==> src/rtl/hazard_ctrl.sv <==
// Hazard unit for the 5-stage RV32I pipeline: forwarding, load-use stall, branch flush,
// multi-cycle MUL/DIV hold, and saturating stall/flush event counters.
module hazard_ctrl #(
  parameter int MD_LAT = 4,
  parameter int CNT_W  = 16
) (
  input  logic             clk,
  input  logic             reset_n,
  input  logic [4:0]       Rs1D,
  input  logic [4:0]       Rs2D,
  input  logic [4:0]       Rs1E,
  input  logic [4:0]       Rs2E,
  input  logic [4:0]       RdE,
  input  logic [4:0]       RdM,
  input  logic [4:0]       RdW,
  input  logic             RegWriteM,
  input  logic             RegWriteW,
  input  logic [1:0]       ResultSrcE,
  input  logic             PCSrcE,
  input  logic             MdStartE,
  output logic [1:0]       ForwardAE,
  output logic [1:0]       ForwardBE,
  output logic             StallF,
  output logic             StallD,
  output logic             StallE,
  output logic             FlushD,
  output logic             FlushE,
  output logic             FlushM,
  output logic             MdDone,
  output logic [CNT_W-1:0] StallCnt,
  output logic [CNT_W-1:0] FlushCnt
);

  localparam int MC_W = 4;

  typedef enum logic {IDLE = 1'b0, BUSY = 1'b1} state_t;

  state_t          r_state;
  state_t          w_state_next;
  logic [MC_W-1:0] r_mdcnt;
  logic [MC_W-1:0] w_mdcnt_next;
  logic            w_md_hold;
  logic            w_lw_stall;

  always_ff @(posedge clk or negedge reset_n) begin
    if (!reset_n) begin
      r_state <= IDLE;
      r_mdcnt <= '0;
    end else begin
      r_state <= w_state_next;
      r_mdcnt <= w_mdcnt_next;
    end
  end

  // MdStartE is ignored in BUSY: the same op is still sitting in Execute.
  always_comb begin
    w_state_next = r_state;
    w_mdcnt_next = r_mdcnt;
    case (r_state)
      IDLE: begin
        if (MdStartE) begin
          w_state_next = BUSY;
          w_mdcnt_next = MC_W'(MD_LAT - 2);
        end
      end
      BUSY: begin
        if (r_mdcnt != '0) begin
          w_mdcnt_next = r_mdcnt - 1'b1;
        end else begin
          w_state_next = IDLE;
        end
      end
      default: begin
        w_state_next = IDLE;
        w_mdcnt_next = '0;
      end
    endcase
  end

  always_comb begin
    ForwardAE = 2'b00;
    if (RegWriteM && (RdM != 5'd0) && (RdM == Rs1E))      ForwardAE = 2'b10;
    else if (RegWriteW && (RdW != 5'd0) && (RdW == Rs1E)) ForwardAE = 2'b01;

    ForwardBE = 2'b00;
    if (RegWriteM && (RdM != 5'd0) && (RdM == Rs2E))      ForwardBE = 2'b10;
    else if (RegWriteW && (RdW != 5'd0) && (RdW == Rs2E)) ForwardBE = 2'b01;

    w_md_hold  = ((r_state == IDLE) && MdStartE) || ((r_state == BUSY) && (r_mdcnt != '0));
    // A taken branch squashes the wrong-path load-use, so no stall is needed.
    w_lw_stall = (ResultSrcE == 2'b01) && (RdE != 5'd0) && ((RdE == Rs1D) || (RdE == Rs2D)) &&
                 (r_state == IDLE) && !PCSrcE;

    StallF = w_lw_stall || w_md_hold;
    StallD = w_lw_stall || w_md_hold;
    StallE = w_md_hold;
    FlushM = w_md_hold;
    FlushD = PCSrcE;
    FlushE = (PCSrcE || w_lw_stall) && !w_md_hold;
    MdDone = (r_state == BUSY) && (r_mdcnt == '0);
  end

  always_ff @(posedge clk or negedge reset_n) begin
    if (!reset_n) begin
      StallCnt <= '0;
      FlushCnt <= '0;
    end else begin
      if (StallF && (StallCnt != {CNT_W{1'b1}})) StallCnt <= StallCnt + 1'b1;
      if (FlushD && (FlushCnt != {CNT_W{1'b1}})) FlushCnt <= FlushCnt + 1'b1;
    end
  end

endmodule
==> config.mk <==
export PLATFORM = asap7
export DESIGN_NAME = hazard_ctrl
export DESIGN_NICKNAME = d
export VERILOG_FILES = /design/src/rtl/hazard_ctrl.sv
export SDC_FILE = /design/constraint.sdc
export NUM_CORES = 1
export LEC_CHECK = 0
export ABC_CLOCK_PERIOD_IN_PS = 410
export BUFFER_PORTS_ARGS = -buffer_cell BUFx2_ASAP7_75t_R
export CORE_ASPECT_RATIO = 0.8
export CORE_MARGIN = 1
export CORE_UTILIZATION = 43
export CORNER = BC
export CTS_CLUSTER_DIAMETER = 50
export CTS_CLUSTER_SIZE = 10
export DETAILED_ROUTE_END_ITERATION = 16
export HOLD_SLACK_MARGIN = 3.0
export MAX_ROUTING_LAYER = M5
export PLACE_DENSITY = 0.69
export SLEW_MARGIN = 10
export SYNTH_ARGS = -nofsm -noshare
export SYNTH_HDL_FRONTEND = slang
export SYNTH_SLANG_ARGS = --single-unit
export TNS_END_PERCENT = 30
==> constraint.sdc <==
# times in ps, capacitances in fF
create_clock -name clk -period 410 [get_ports clk]
set_input_delay 41 -clock clk [delete_from_list [all_inputs] [get_ports clk]]
set_output_delay 41 -clock clk [all_outputs]
set_load 5 [all_outputs]
# Word-level counts from Yosys, hierarchy flattened
# Cells that the tools add are included.
# W data, S select, Z words.
# totals
out_inout_bits	43
ramBits	0
memories	0
wordCells	57
mem_bits_ro	0
input_bits	43
latch_bits	0
regBits	37
# op_classes
muxes	10
shifts	0
order_cmp	0
eq_ne	11
mul	0
reduce_logical	28
n_bitwise	1
div	0
n_addsub	3
# ops
cell	count
$add A16 B1 Y16 const B	2
$ne A16 B16 Y1 const B	2
$eq A5 B5 Y1	6
$logic_and A1 B1 Y1	16
$reduce_bool A5 Y1	3
$mux W4	2
$pmux W4 S2	1
$logic_not A4 Y1	1
$logic_or A1 B1 Y1	4
$mux W1	4
$mux W2	2
$reduce_bool A4 Y1	1
$sub A4 B1 Y4 const B	1
$eq A2 B1 Y1 const B	1
$logic_not A1 Y1	2
$ne A2 B1 Y1 const B	1
$ne A2 B2 Y1 const B	1
$pmux W1 S2	1
$reduce_and A2 Y1	1
$not A1 Y1	1

# Logic depth before layout (Yosys ltp)
# Gate-level depths: netlist of run 1.
# depth
depth_word	7
mapped_depth	8

# Least setup slack after synthesis of run 1
# OpenSTA, ideal clock, no wires.
# synth_timing
path_kind	reg-to-output
startpoint	register r_state
endpoint	output StallE
setup_slack_ps	174.0
required_ps	369.0
t_arrival_ps	195.0
stages_incl_launch_ff	8
path_buffers	3
path_cell_list	DFFASRHQNx1 > INVx1 > AND3x1 > AO21x1 > BUFx6f > INVx3 > BUFx4f > BUFx2
# synth_between
elab_chain_cells	3
elab_cells_between_ends	4
cone_classes	bitwise: 1; reduce/logical: 3
# synth_lines
element	line_no	rtl
start: declaration	38	state_t r_state;
start signal: assignment	50	r_state <= w_state_next;
$not A1 Y1	--	
$logic_and A1 B1 Y1	89	w_md_hold = ((r_state == IDLE) && MdStartE) || ((r_state == BUSY) && (r_mdcnt != '0));
$logic_or A1 B1 Y1 (*)	89	
end: declaration	25	output logic StallE,
# Every way passes the cells marked *; elsewhere a longest branch is shown, timed or not.

# Worst setup path after layout of run 1
# layout_timing
startpoint	register r_state
endpoint	output FlushM
# layout_between
elab_chain_cells	3
elab_cells_between_ends	4
cone_classes	bitwise: 1; reduce/logical: 3
# layout_lines
element	line_no	rtl
$not A1 Y1	--	
$logic_and A1 B1 Y1	89	
$logic_or A1 B1 Y1 (*)	89	
end: declaration	28	output logic FlushM,
# Marked as above.

==> summary.txt, run 1 <==
Run status
  – Status: complete, no violations

Worst setup path
  – Critical Path AT: 244 ps
  – Worst Setup EP: FlushM
  – Crit. End Element: output pin
  – FF-to-FF path depth: 5
  – Worst r2r src: FlushCnt[0]
  – Peak fanout along the critical path: 17
  – Crit Path Category: reg -> out
  – CP startpoint kind: flip-flop
  – Critical Path RT: 369 ps
  – Setup crit start: r_state
  – Worst R2R Setup Slack: 157 ps
  – Crit Reg-Reg Endpoint: FlushCnt[4]

Floorplanning
  – Die ar.: 125 um2
  – Core footprint: 82.7 um2
  – Std cell rows: 30
  – Die X: 12.2 um
  – Ports: 86
  – Die H: 10.2 um
  – Initial Util: 43.7%

Clocking
  – Bufs on Longest Clock Path: 2
  – Total CTS buffers: 5
  – Clock latency on the worst-skew pair: 39 ps
  – Root Buffer: BUFx2
  – Post-CTS Hold Fix Bufs: 0
  – Htree depth: 2
  – TritonCTS clock tree: done
  – Clock Pin Slew Worst Setup and Hold Paths: around 26 ps
  – Post-CTS setup buffers: 0
  – CTS resizes: 0
  – CTS Sinks: 37

Synthesis
  – Yosys cell types: 32
  – Simple-gate share of the synthesized area: 18.1%
  – Compound-Gate Fraction of Synth Area: between 10% and 20%
  – Synth Warn #: 1
  – Post-synthesis sequential area ratio: between 30% and 40%
  – Async set-reset flop share out of synthesis: 100%
  – Xor-xnor portion of the synthesized cell area: 22.3%
  – Syn_area_per_cell: 0.145 um2
  – Main combinational cell family by area after synthesis: XOR/XNOR gates
  – Primary FF master, synth: DFFASRHQNx1
  – Gate Count Post-Synth: 249
  – Mapped Area: 36.1 um2
  – Adder-Cell Fraction of Synth Area: 0%
  – #FFs+latches synth: 37

Final layout
  – Antenna diodes: 0
  – Footprint of the multi-input gates: 19.2 um2
  – Design area: 45.5 um2
  – Commonest non-fill, non-tap cell in the layout: BUFx2
  – Synth-to-Final Area Change: 26.1%
  – Most frequent cells in the layout: BUFx2, XNOR2x2, INVx1
  – Number of fillers in the final layout: slightly below 500
  – Ratio of cells with drive above 1 in the final layout: between 40% and 50%
  – Post-layout util: 55.0%
  – Seq. cell area: 14.0 um2
  – Nets: 412

Place
  – Placed Area: 44.9 um2
  – Gpl congestion: 0.570
  – Buffers added on ports: 85
  – Dpl ws: roughly 160 ps
  – Hpwl dp: 565 um

Routing
  – Vias: 2590
  – DR WL/cell: 1.61 um
  – Initial DRC Count: 53
  – Post-DRT Antenna Nets: 0
  – DRC errors left: 0
  – Routed wire length: 689 um
  – Detailed Routing Iterations Pass 1: 3
  – DR vias/cell: 6.04

Worst hold path
  – Worst min path class: in -> async

STA
  – Worst hold slack: 19.5 ps
  – Setup TNS: 0 ps
  – Min cycle time layout: 285 ps
  – F_max: 3.51 GHz
  – Clk_skew: approximately 4.5 ps
  – RSZ-0062 raised after global routing: false
  – Final Hold Fails: 0
  – Post-route setup slack: 125 ps
  – Final Cycle Share: 69.5%
  – Pins Over Slew Limit: 0
  – Max transition margin: between 60% and 70%
  – Setup violations, final: 0
  – Slew @ Worst Pin: roughly 120 ps

Power and ir drop
  – Register share of total power: between 30% and 40%
  – Pwr dens: 13600 nW/um2
  – Clock power share: 12.0%
  – Switching Share: a little over two fifths
  – Leak: 26.2 nW
  – Maximum resistive drop on vdd: just over 3 mV
  – NetSw: 263 uW
  – Comb power frac: just over 50%
  – Pint: 357 uW

GRT
  – GR Overflow Total: 0
  – Vias in the first global route: 2520
  – Total track usage: just over 9%
  – First-pass GRT wire length: 1140 um
  – Largest net degree at the start of global routing: 38

Flow run
  – Max-Cap Viols: 0
[worst min path at each step]
stage	endpoint	slack, ps	cells past startpoint
final	FlushCnt[9]	19	1
after detailed placement	FlushCnt[15]	40	1
after global placement	StallCnt[15]	39	1
after CTS	r_mdcnt[2]	19	3
after floorplan	FlushCnt[0]	24	0
after global routing	r_mdcnt[2]	18	3
[through the flow]
stage,power [mW],instances
after floorplan,0.484,285
after global placement,0.549,422
after detailed placement,0.552,422
after CTS,0.624,429
after global routing,0.643,429
final,0.620,429
[layer usage]
layer | vias up | wire, um | global-route usage (%)
M7 | - | 0 | -
M6 | 0 | 0 | -
M5 | 0 | 40 | 2.63
M4 | 43 | 63 | 3.18
M3 | 136 | 302 | 12.6
M2 | 1381 | 283 | 16.3
M1 | 1030 | - | -
[state kept, by name (all words and copies together) (netlist names)]
register / count
r_mdcnt: 4
StallCnt: 16
r_state: 1
FlushCnt: 16
[synthesized netlist by cell type (4+ instances only)]
cell type	number	share of area, %
AND2x2	5	1.2
AND3x1	8	1.9
AND5x1	6	1.9
AO21x1	6	1.5
AOI21x1	5	1.6
BUFx2	4	0.81
DFFASRHQNx1	37	39
INVx1	45	5.5
NAND2x1	4	0.97
NOR2x1	8	1.9
OA211x2	11	3.6
OA21x2	7	2.0
OAI21x1	9	2.9
OR3x1	12	2.9
OR4x1	5	1.4
OR4x2	4	1.3
OR5x1	7	2.3
XNOR2x2	48	21
[cell type report]
type | count | share of cell area, %
Inverter | 46 | 4.49
Clock buffer | 6 | 1.19
Timing Repair Buffer | 85 | 13.6
Tie cell | 37 | 3.56
Tap cell | 60 | 3.84
Multi-Input combinational cell | 157 | 42.3
Clock inverter | 1 | 0.192
Sequential cell | 37 | 30.8
[kinds of logic after synthesis]
family          count (synthesis)
buf+inv                        54
flops                          37
xor+xnor                       50
other cells                     1
simple gates                   66
compound gates                 41
[power by group through the flow]
stage                     Clock [mW]  Sequential [mW]  Combinational (mW)
after floorplan                    0            0.221               0.263
after global placement             0            0.228               0.321
after detailed placement           0            0.228               0.323
after CTS                     0.0757            0.225               0.323
after global routing          0.0792            0.229               0.335
final                         0.0746            0.225               0.320
[critical path, stage by stage, from the launching register on]
cell and delay [ps]:
DFFASRHQNx1 60, INVx1 26, AND3x1 25, AO21x1 35
INVx3 26, BUFx2 28
(Power assumes the default switching activity.)
==> run 2: changes to the inputs <==
ABC_AREA = 1   (was not set)
ABC_CLOCK_PERIOD_IN_PS = 285   (was 410)
PLACE_DENSITY = 0.68   (was 0.69)
clock period = 285 ps   (was 410 ps; I/O delays follow)
==> summary.txt, run 2 <==
Synthesis
  – Yosys cell types: 29 (-9.4%)
  – Primary FF master, synth: DFFASRHQNx1
  – Synth Warn #: 1 (unchanged)
  – Largest area contributor in the netlist: DFFASRHQNx1
  – Gate Count Post-Synth: 323 (+30%)
  – Most frequent cell after synthesis: INVx1
  – Mapped Area: 44.3 um2 (+23%)
  – Synth top area cells: DFFASRHQNx1, XOR2x2, NAND2x1
  – #FFs+latches synth: 37 (unchanged)
  – Most common library cells after synthesis: INVx1, XOR2x2, DFFASRHQNx1
  – Synth top area share: 31.7% (-7.2 points)
  – Async set-reset flop share out of synthesis: 100% (unchanged)
  – Post-synthesis sequential area ratio: 31.7% (-7.2 points)
  – Syn_area_per_cell: 0.137 um2 (-5.5%)

Power and ir drop
  – Clock power share: 11.8% (-0.2 points)
  – Pint: 592 uW (+66%)
  – NetSw: 526 uW (+100%)
  – Register share of total power: 28.5% (-7.8 points)
  – Pwr dens: 20700 nW/um2 (+52%)
  – Maximum resistive drop on vdd: 8.75 mV (+180%)
  – Comb power frac: 59.7% (+8.0 points)
  – Overall power: 1.12 mW (+80%)
  – Leak: 30.9 nW (+18%)
  – Switching Share: 47.1% (+4.6 points)

Final layout
  – Synth-to-Final Area Change: 22.2%
  – Most frequent cells in the layout: BUFx2, INVx1, XOR2x2
  – Nets: 488 (+18%)
  – Commonest non-fill, non-tap cell in the layout: BUFx2
  – Regs by FF count: FlushCnt: 16 flops, StallCnt: 16 flops, r_mdcnt: 4 flops
  – Ratio of cells with drive above 1 in the final layout: 43.0% (-4.1 points)
  – Antenna diodes: 0 (unchanged)

Worst setup path
  – Critical Path RT: 257 ps (-112 ps)
  – Crit Path Category: reg -> out
  – Peak fanout along the critical path: 9 (-8)
  – Crit. End Element: output pin
  – CP startpoint kind: flip-flop
  – Critical Path AT: 240 ps (-4 ps)

Clocking
  – Clock Pin Slew Worst Setup and Hold Paths: 18 ps (-9 ps)
  – Total CTS buffers: 5 (unchanged)
  – Bufs on Longest Clock Path: 2 (unchanged)
  – Post-CTS setup buffers: 0 (unchanged)
  – Root Buffer: BUFx4
  – CTS Sinks: 37 (unchanged)
  – Htree depth: 2 (unchanged)
  – TritonCTS clock tree: done
  – Clock latency on the worst-skew pair: 42 ps (+3 ps)
  – CTS resizes: 0 (unchanged)
  – Post-CTS Hold Fix Bufs: 0 (unchanged)

STA
  – Worst hold slack: 5.22 ps (-14.3 ps)
  – Slew @ Worst Pin: 132 ps (+7.53 ps)
  – Final Hold Fails: 0 (unchanged)
  – Setup violations, final: 0 (unchanged)
  – Max transition margin: 58.9% (-2.4 points)
  – RSZ-0062 raised after global routing: false
  – Min cycle time layout: 268 ps
  – Setup TNS: 0 ps (unchanged)
  – Pins Over Slew Limit: 0 (unchanged)
  – F_max: 3.73 GHz
  – Clk_skew: 2.85 ps (-1.63 ps)
  – Final Cycle Share: 94.1%

GRT
  – Largest net degree at the start of global routing: 38 (unchanged)
  – Vias in the first global route: 3129 (+24%)
  – First-pass GRT wire length: 1370 um (+20%)
  – GR Overflow Total: 0 (unchanged)
  – Total track usage: 9.16% (about the same)

Floorplanning
  – Ports: 86 (unchanged)
  – Die X: 13.3 um (+9.0%)
  – Initial Util: 44.0% (+0.35 points)
  – Die H: 11.1 um (+8.6%)
  – Die ar.: 148 um2 (+18%)
  – Std cell rows: 33 (+10%)
  – Core footprint: 101 um2 (+22%)

Run status
  – Status: complete, no violations

Routing
  – Detailed Routing Iterations Pass 1: 3 (unchanged)
  – DR WL/cell: 1.57 um (-2.5%)
  – Routed wire length: 802 um (+16%)
  – DRC errors left: 0 (unchanged)
  – Vias: 2999 (+16%)
  – Initial DRC Count: 43 (-19%)
  – Post-DRT Antenna Nets: 0 (unchanged)
  – DR vias/cell: 5.86 (-3.0%)

Flow run
  – Max-Cap Viols: 0 (unchanged)

Place
  – Hpwl dp: 672 um (+19%)
  – Buffers added on ports: 85 (unchanged)
  – Gpl congestion: 0.564 (-1.1%)

Worst hold path
  – Worst min path class: in -> reg
-- run 2: changes by cell type in the layout (fill, tap and decap cells not counted), moves of 9 or more --
cell     change
OR3x1       -12
INVx2       +10
NAND2x2     +11
XOR2x2      +40
OA211x2     -11
OAI21x1      +9
XNOR2x2     -31
NOR2x1      +24
NAND2x1     +31
-- run 2: path summary, 6_finish.rpt --
| path | endpoint | startpoint | cells past startpoint | slack (ps) |
|---|---|---|---|---|
| min in group asynchronous | StallCnt[9] | reset_n | 1 | 5 |
| max | StallF | r_state | 6 | 17 |
| min reg2reg | FlushCnt[14] | FlushCnt[14] | 1 | 40 |
| max reg2reg | StallCnt[12] | StallCnt[0] | 7 | 46 |
| min | r_mdcnt[3] | MdStartE | 4 | 5 |
| max in group asynchronous | FlushCnt[11] | reset_n | 1 | 251 |
-- run 2: area by class of cell --
type                       count  area (um2)
inverter                      54        2.54
clock inverter                 1      0.0729
clock buffer                   7       0.758
tie                           37        1.62
sequential                    37        14.0
fill                         580        46.5
multi-input combinational    223        26.8
timing repair buffer          87        6.37
tap                           66        1.92
-- run 2: power groups by stage --
stage               clock, mW  combinational [mW]  sequential [mW]
finish                  0.132               0.667            0.318
global route            0.140               0.698            0.324
CTS                     0.136               0.674            0.319
detailed placement          0               0.672            0.324
floorplan                   0               0.570            0.311
global placement            0               0.669            0.322
-- run 2: metrics by stage --
step,worst slack [ps],area [um2],instances,utilization (%)
2_1_floorplan,62.1,45.8,359,-
3_3_place_gp,53.2,53.2,504,53.0
3_5_place_dp,50.0,53.2,504,53.0
4_1_cts,15.0,54.1,512,53.8
5_1_grt,5.74,54.1,512,53.8
6_report,16.8,54.1,512,53.8
-- run 2: kinds of logic after synthesis --
group,count (synthesis),share of synthesized area (%)
AO/OA/AOI/OAI,42,11.0
XOR/XNOR,58,21.0
buffers and inverters,62,7.71
flip-flops,37,31.7
other,1,0.0988
AND/OR/NAND/NOR,123,28.5
-- run 2: critical path: stages, from the launching register on --
cell         delay [ps]
DFFASRHQNx1          64
INVx3                10
AND3x2               23
AOI22x1              26
AOI21x1              38
INVx2                11
BUFx2                22
-- run 2: per-layer routing --
metal / share of wire, % / routed length, um / GRT usage, % / up-vias
M4: 7.5 / 60 / 2.58 / 51
M5: 4.9 / 39 / 2.67 / 0
M6: 0 / 0 / - / 0
M3: 47 / 380 / 13.7 / 140
M2: 40 / 321 / 15.5 / 1605
M7: 0 / 0 / - / -
M1: - / - / - / 1203
==> run 3: changes to the inputs <==
CORE_UTILIZATION = 55   (was 43)
PLACE_DENSITY = 0.83   (was 0.68)
==> summary.txt, run 3 (same netlist as run 2, synthesis figures left out) <==
Clocking
  – TritonCTS clock tree: done
  – Clock latency on the worst-skew pair: 39 ps (-3 ps)
  – Clock Pin Slew Worst Setup and Hold Paths: 26 ps (+9 ps)
  – Total CTS buffers: 5 (unchanged)
  – Root Buffer: BUFx2
  – Htree depth: 2 (unchanged)
  – CTS Sinks: 37 (unchanged)
  – Post-CTS setup buffers: 0 (unchanged)
  – CTS resizes: 0 (unchanged)
  – Bufs on Longest Clock Path: 2 (unchanged)
  – Post-CTS Hold Fix Bufs: 0 (unchanged)

STA
  – Slew @ Worst Pin: 123 ps (-8.97 ps)
  – RSZ-0062 raised after global routing: false
  – Min cycle time layout: 252 ps (-16.3 ps)
  – F_max: 3.97 GHz (+6.5%)
  – Pins Over Slew Limit: 0 (unchanged)
  – Final Cycle Share: 88.4% (-5.7 points)
  – Setup violations, final: 0 (unchanged)
  – Clk_skew: 3.51 ps (+0.666 ps)
  – Max transition margin: 61.7% (+2.8 points)
  – Final Hold Fails: 0 (unchanged)
  – Setup TNS: 0 ps (unchanged)

Place
  – Buffers added on ports: 85 (unchanged)
  – Gpl congestion: 0.602 (+6.8%)
  – Hpwl dp: 681 um (+1.4%)

Final layout
  – Nets: 492 (+0.82%)
  – Post-layout util: 69.4% (+16 points)
  – Ratio of cells with drive above 1 in the final layout: 43.6% (+0.51 points)
  – Regs by FF count: FlushCnt: 16 flops, StallCnt: 16 flops, r_mdcnt: 4 flops
  – Commonest non-fill, non-tap cell in the layout: BUFx2
  – Antenna diodes: 0 (unchanged)
  – Synth-to-Final Area Change: 22.6%
  – Most frequent cells in the layout: BUFx2, INVx1, XOR2x2

Worst setup path
  – Worst r2r src: FlushCnt[1]
  – Critical Path RT: 257 ps (about the same)
  – Worst R2R Setup Slack: 50 ps (+5 ps)
  – Crit Path Category: reg -> out
  – Critical Path AT: 223 ps (-16 ps)
  – Crit. End Element: output pin
  – FF-to-FF path depth: 9 (+2)
  – Crit Reg-Reg Endpoint: FlushCnt[5]
  – Peak fanout along the critical path: 8 (-1)
  – CP startpoint kind: flip-flop

GRT
  – First-pass GRT wire length: 1360 um (-1.0%)
  – Total track usage: 11.0% (+1.8 points)
  – Vias in the first global route: 3055 (-2.4%)
  – Largest net degree at the start of global routing: 38 (unchanged)
  – GR Overflow Total: 0 (unchanged)

Floorplanning
  – Initial Util: 56.6% (+13 points)
  – Core footprint: 78.2 um2 (-22%)
  – Die X: 12.0 um (-9.8%)
  – Ports: 86 (unchanged)
  – Die ar.: 121 um2 (-18%)
  – Std cell rows: 29 (-12%)
  – Die H: 10.0 um (-9.5%)

Routing
  – Initial DRC Count: 42 (-2.3%)
  – DR vias/cell: 5.99 (+2.3%)
  – Routed wire length: 793 um (-1.1%)
  – Vias: 3045 (+1.5%)
  – DRC errors left: 0 (unchanged)
  – DR WL/cell: 1.56 um (-0.34%)
  – Post-DRT Antenna Nets: 0 (unchanged)
  – Detailed Routing Iterations Pass 1: 2 (-1)
  – M4 WL: 55 um (-8.3%)
  – M2 WL: 307 um (-4.4%)
  – M3 wire len: 387 um (+1.8%)

Power and ir drop
  – Pwr dens: 21000 nW/um2 (+1.8%)
  – Leak: 31.3 nW (+1.3%)
  – Overall power: 1.14 mW (+2.1%)
  – Maximum resistive drop on vdd: 7.46 mV (-15%)

Worst hold path
  – Worst hold endpoint: FlushCnt[15]
  – Hold Crit Depth: 2 (-2)
  – Worst min path class: in -> reg
  – Worst Hold Launch: PCSrcE

Run status
  – Status: complete, no violations

Flow run
  – Max-Cap Viols: 0 (unchanged)
run 3: cell count changes in the layout (fill, tap and decap cells not counted), sizes merged:
cell  delta
BUF      +5
INV      -1
run 3: worst max-delay path by stage:
| stage | slack [ps] | to | start |
|---|---|---|---|
| 2_1_floorplan | 62 | StallF | r_mdcnt[0] |
| 3_3_place_gp | 60 | FlushCnt[5] | FlushCnt[1] |
| 3_5_place_dp | 54 | FlushCnt[3] | FlushCnt[1] |
| 4_1_cts | 34 | StallF | r_state |
| 5_1_grt | 26 | StallF | r_state |
| 6_report | 33 | StallF | r_state |
run 3: power breakdown:
part	internal, mW	switching [mW]
clock network	0.0755	0.0669
logic	0.288	0.394
registers	0.250	0.0664
total	0.613	0.528
run 3: stage by stage:
stage                     setup WS [ps]  cells  instance area [um2]  hold WS (ps)
after floorplan                    62.1    359                 45.8          11.6
after global placement             59.6    500                 53.4          38.9
after detailed placement           54.1    500                 53.4          39.6
after CTS                          34.1    508                 54.3          6.79
after global routing               25.8    508                 54.3          5.90
final                              33.1    508                 54.3          7.09
run 3: layer usage:
layer | track usage [%] | share of wire, % | up-vias
M1 | - | - | 1211
M2 | 18.7 | 39 | 1624
M3 | 16.9 | 49 | 159
M4 | 2.11 | 6.9 | 51
M5 | 3.51 | 5.4 | 0
M6 | - | 0 | 0
M7 | - | 0 | -
run 3: area by class of cell:
type | count | area [um2]
tie | 37 | 1.62
tap | 58 | 1.69
inverter | 54 | 2.54
timing repair buffer | 91 | 6.72
multi-input combinational | 223 | 26.8
sequential | 37 | 14.0
clock buffer | 8 | 0.904
fill | 449 | 24.0
run 3: worst max-delay path: stages (launching register included):
cell         delay, ps
DFFASRHQNx1         65
AND4x2              32
NAND2x1             10
INVx1               14
AOI21x1             27
INVx2               13
BUFx2               21
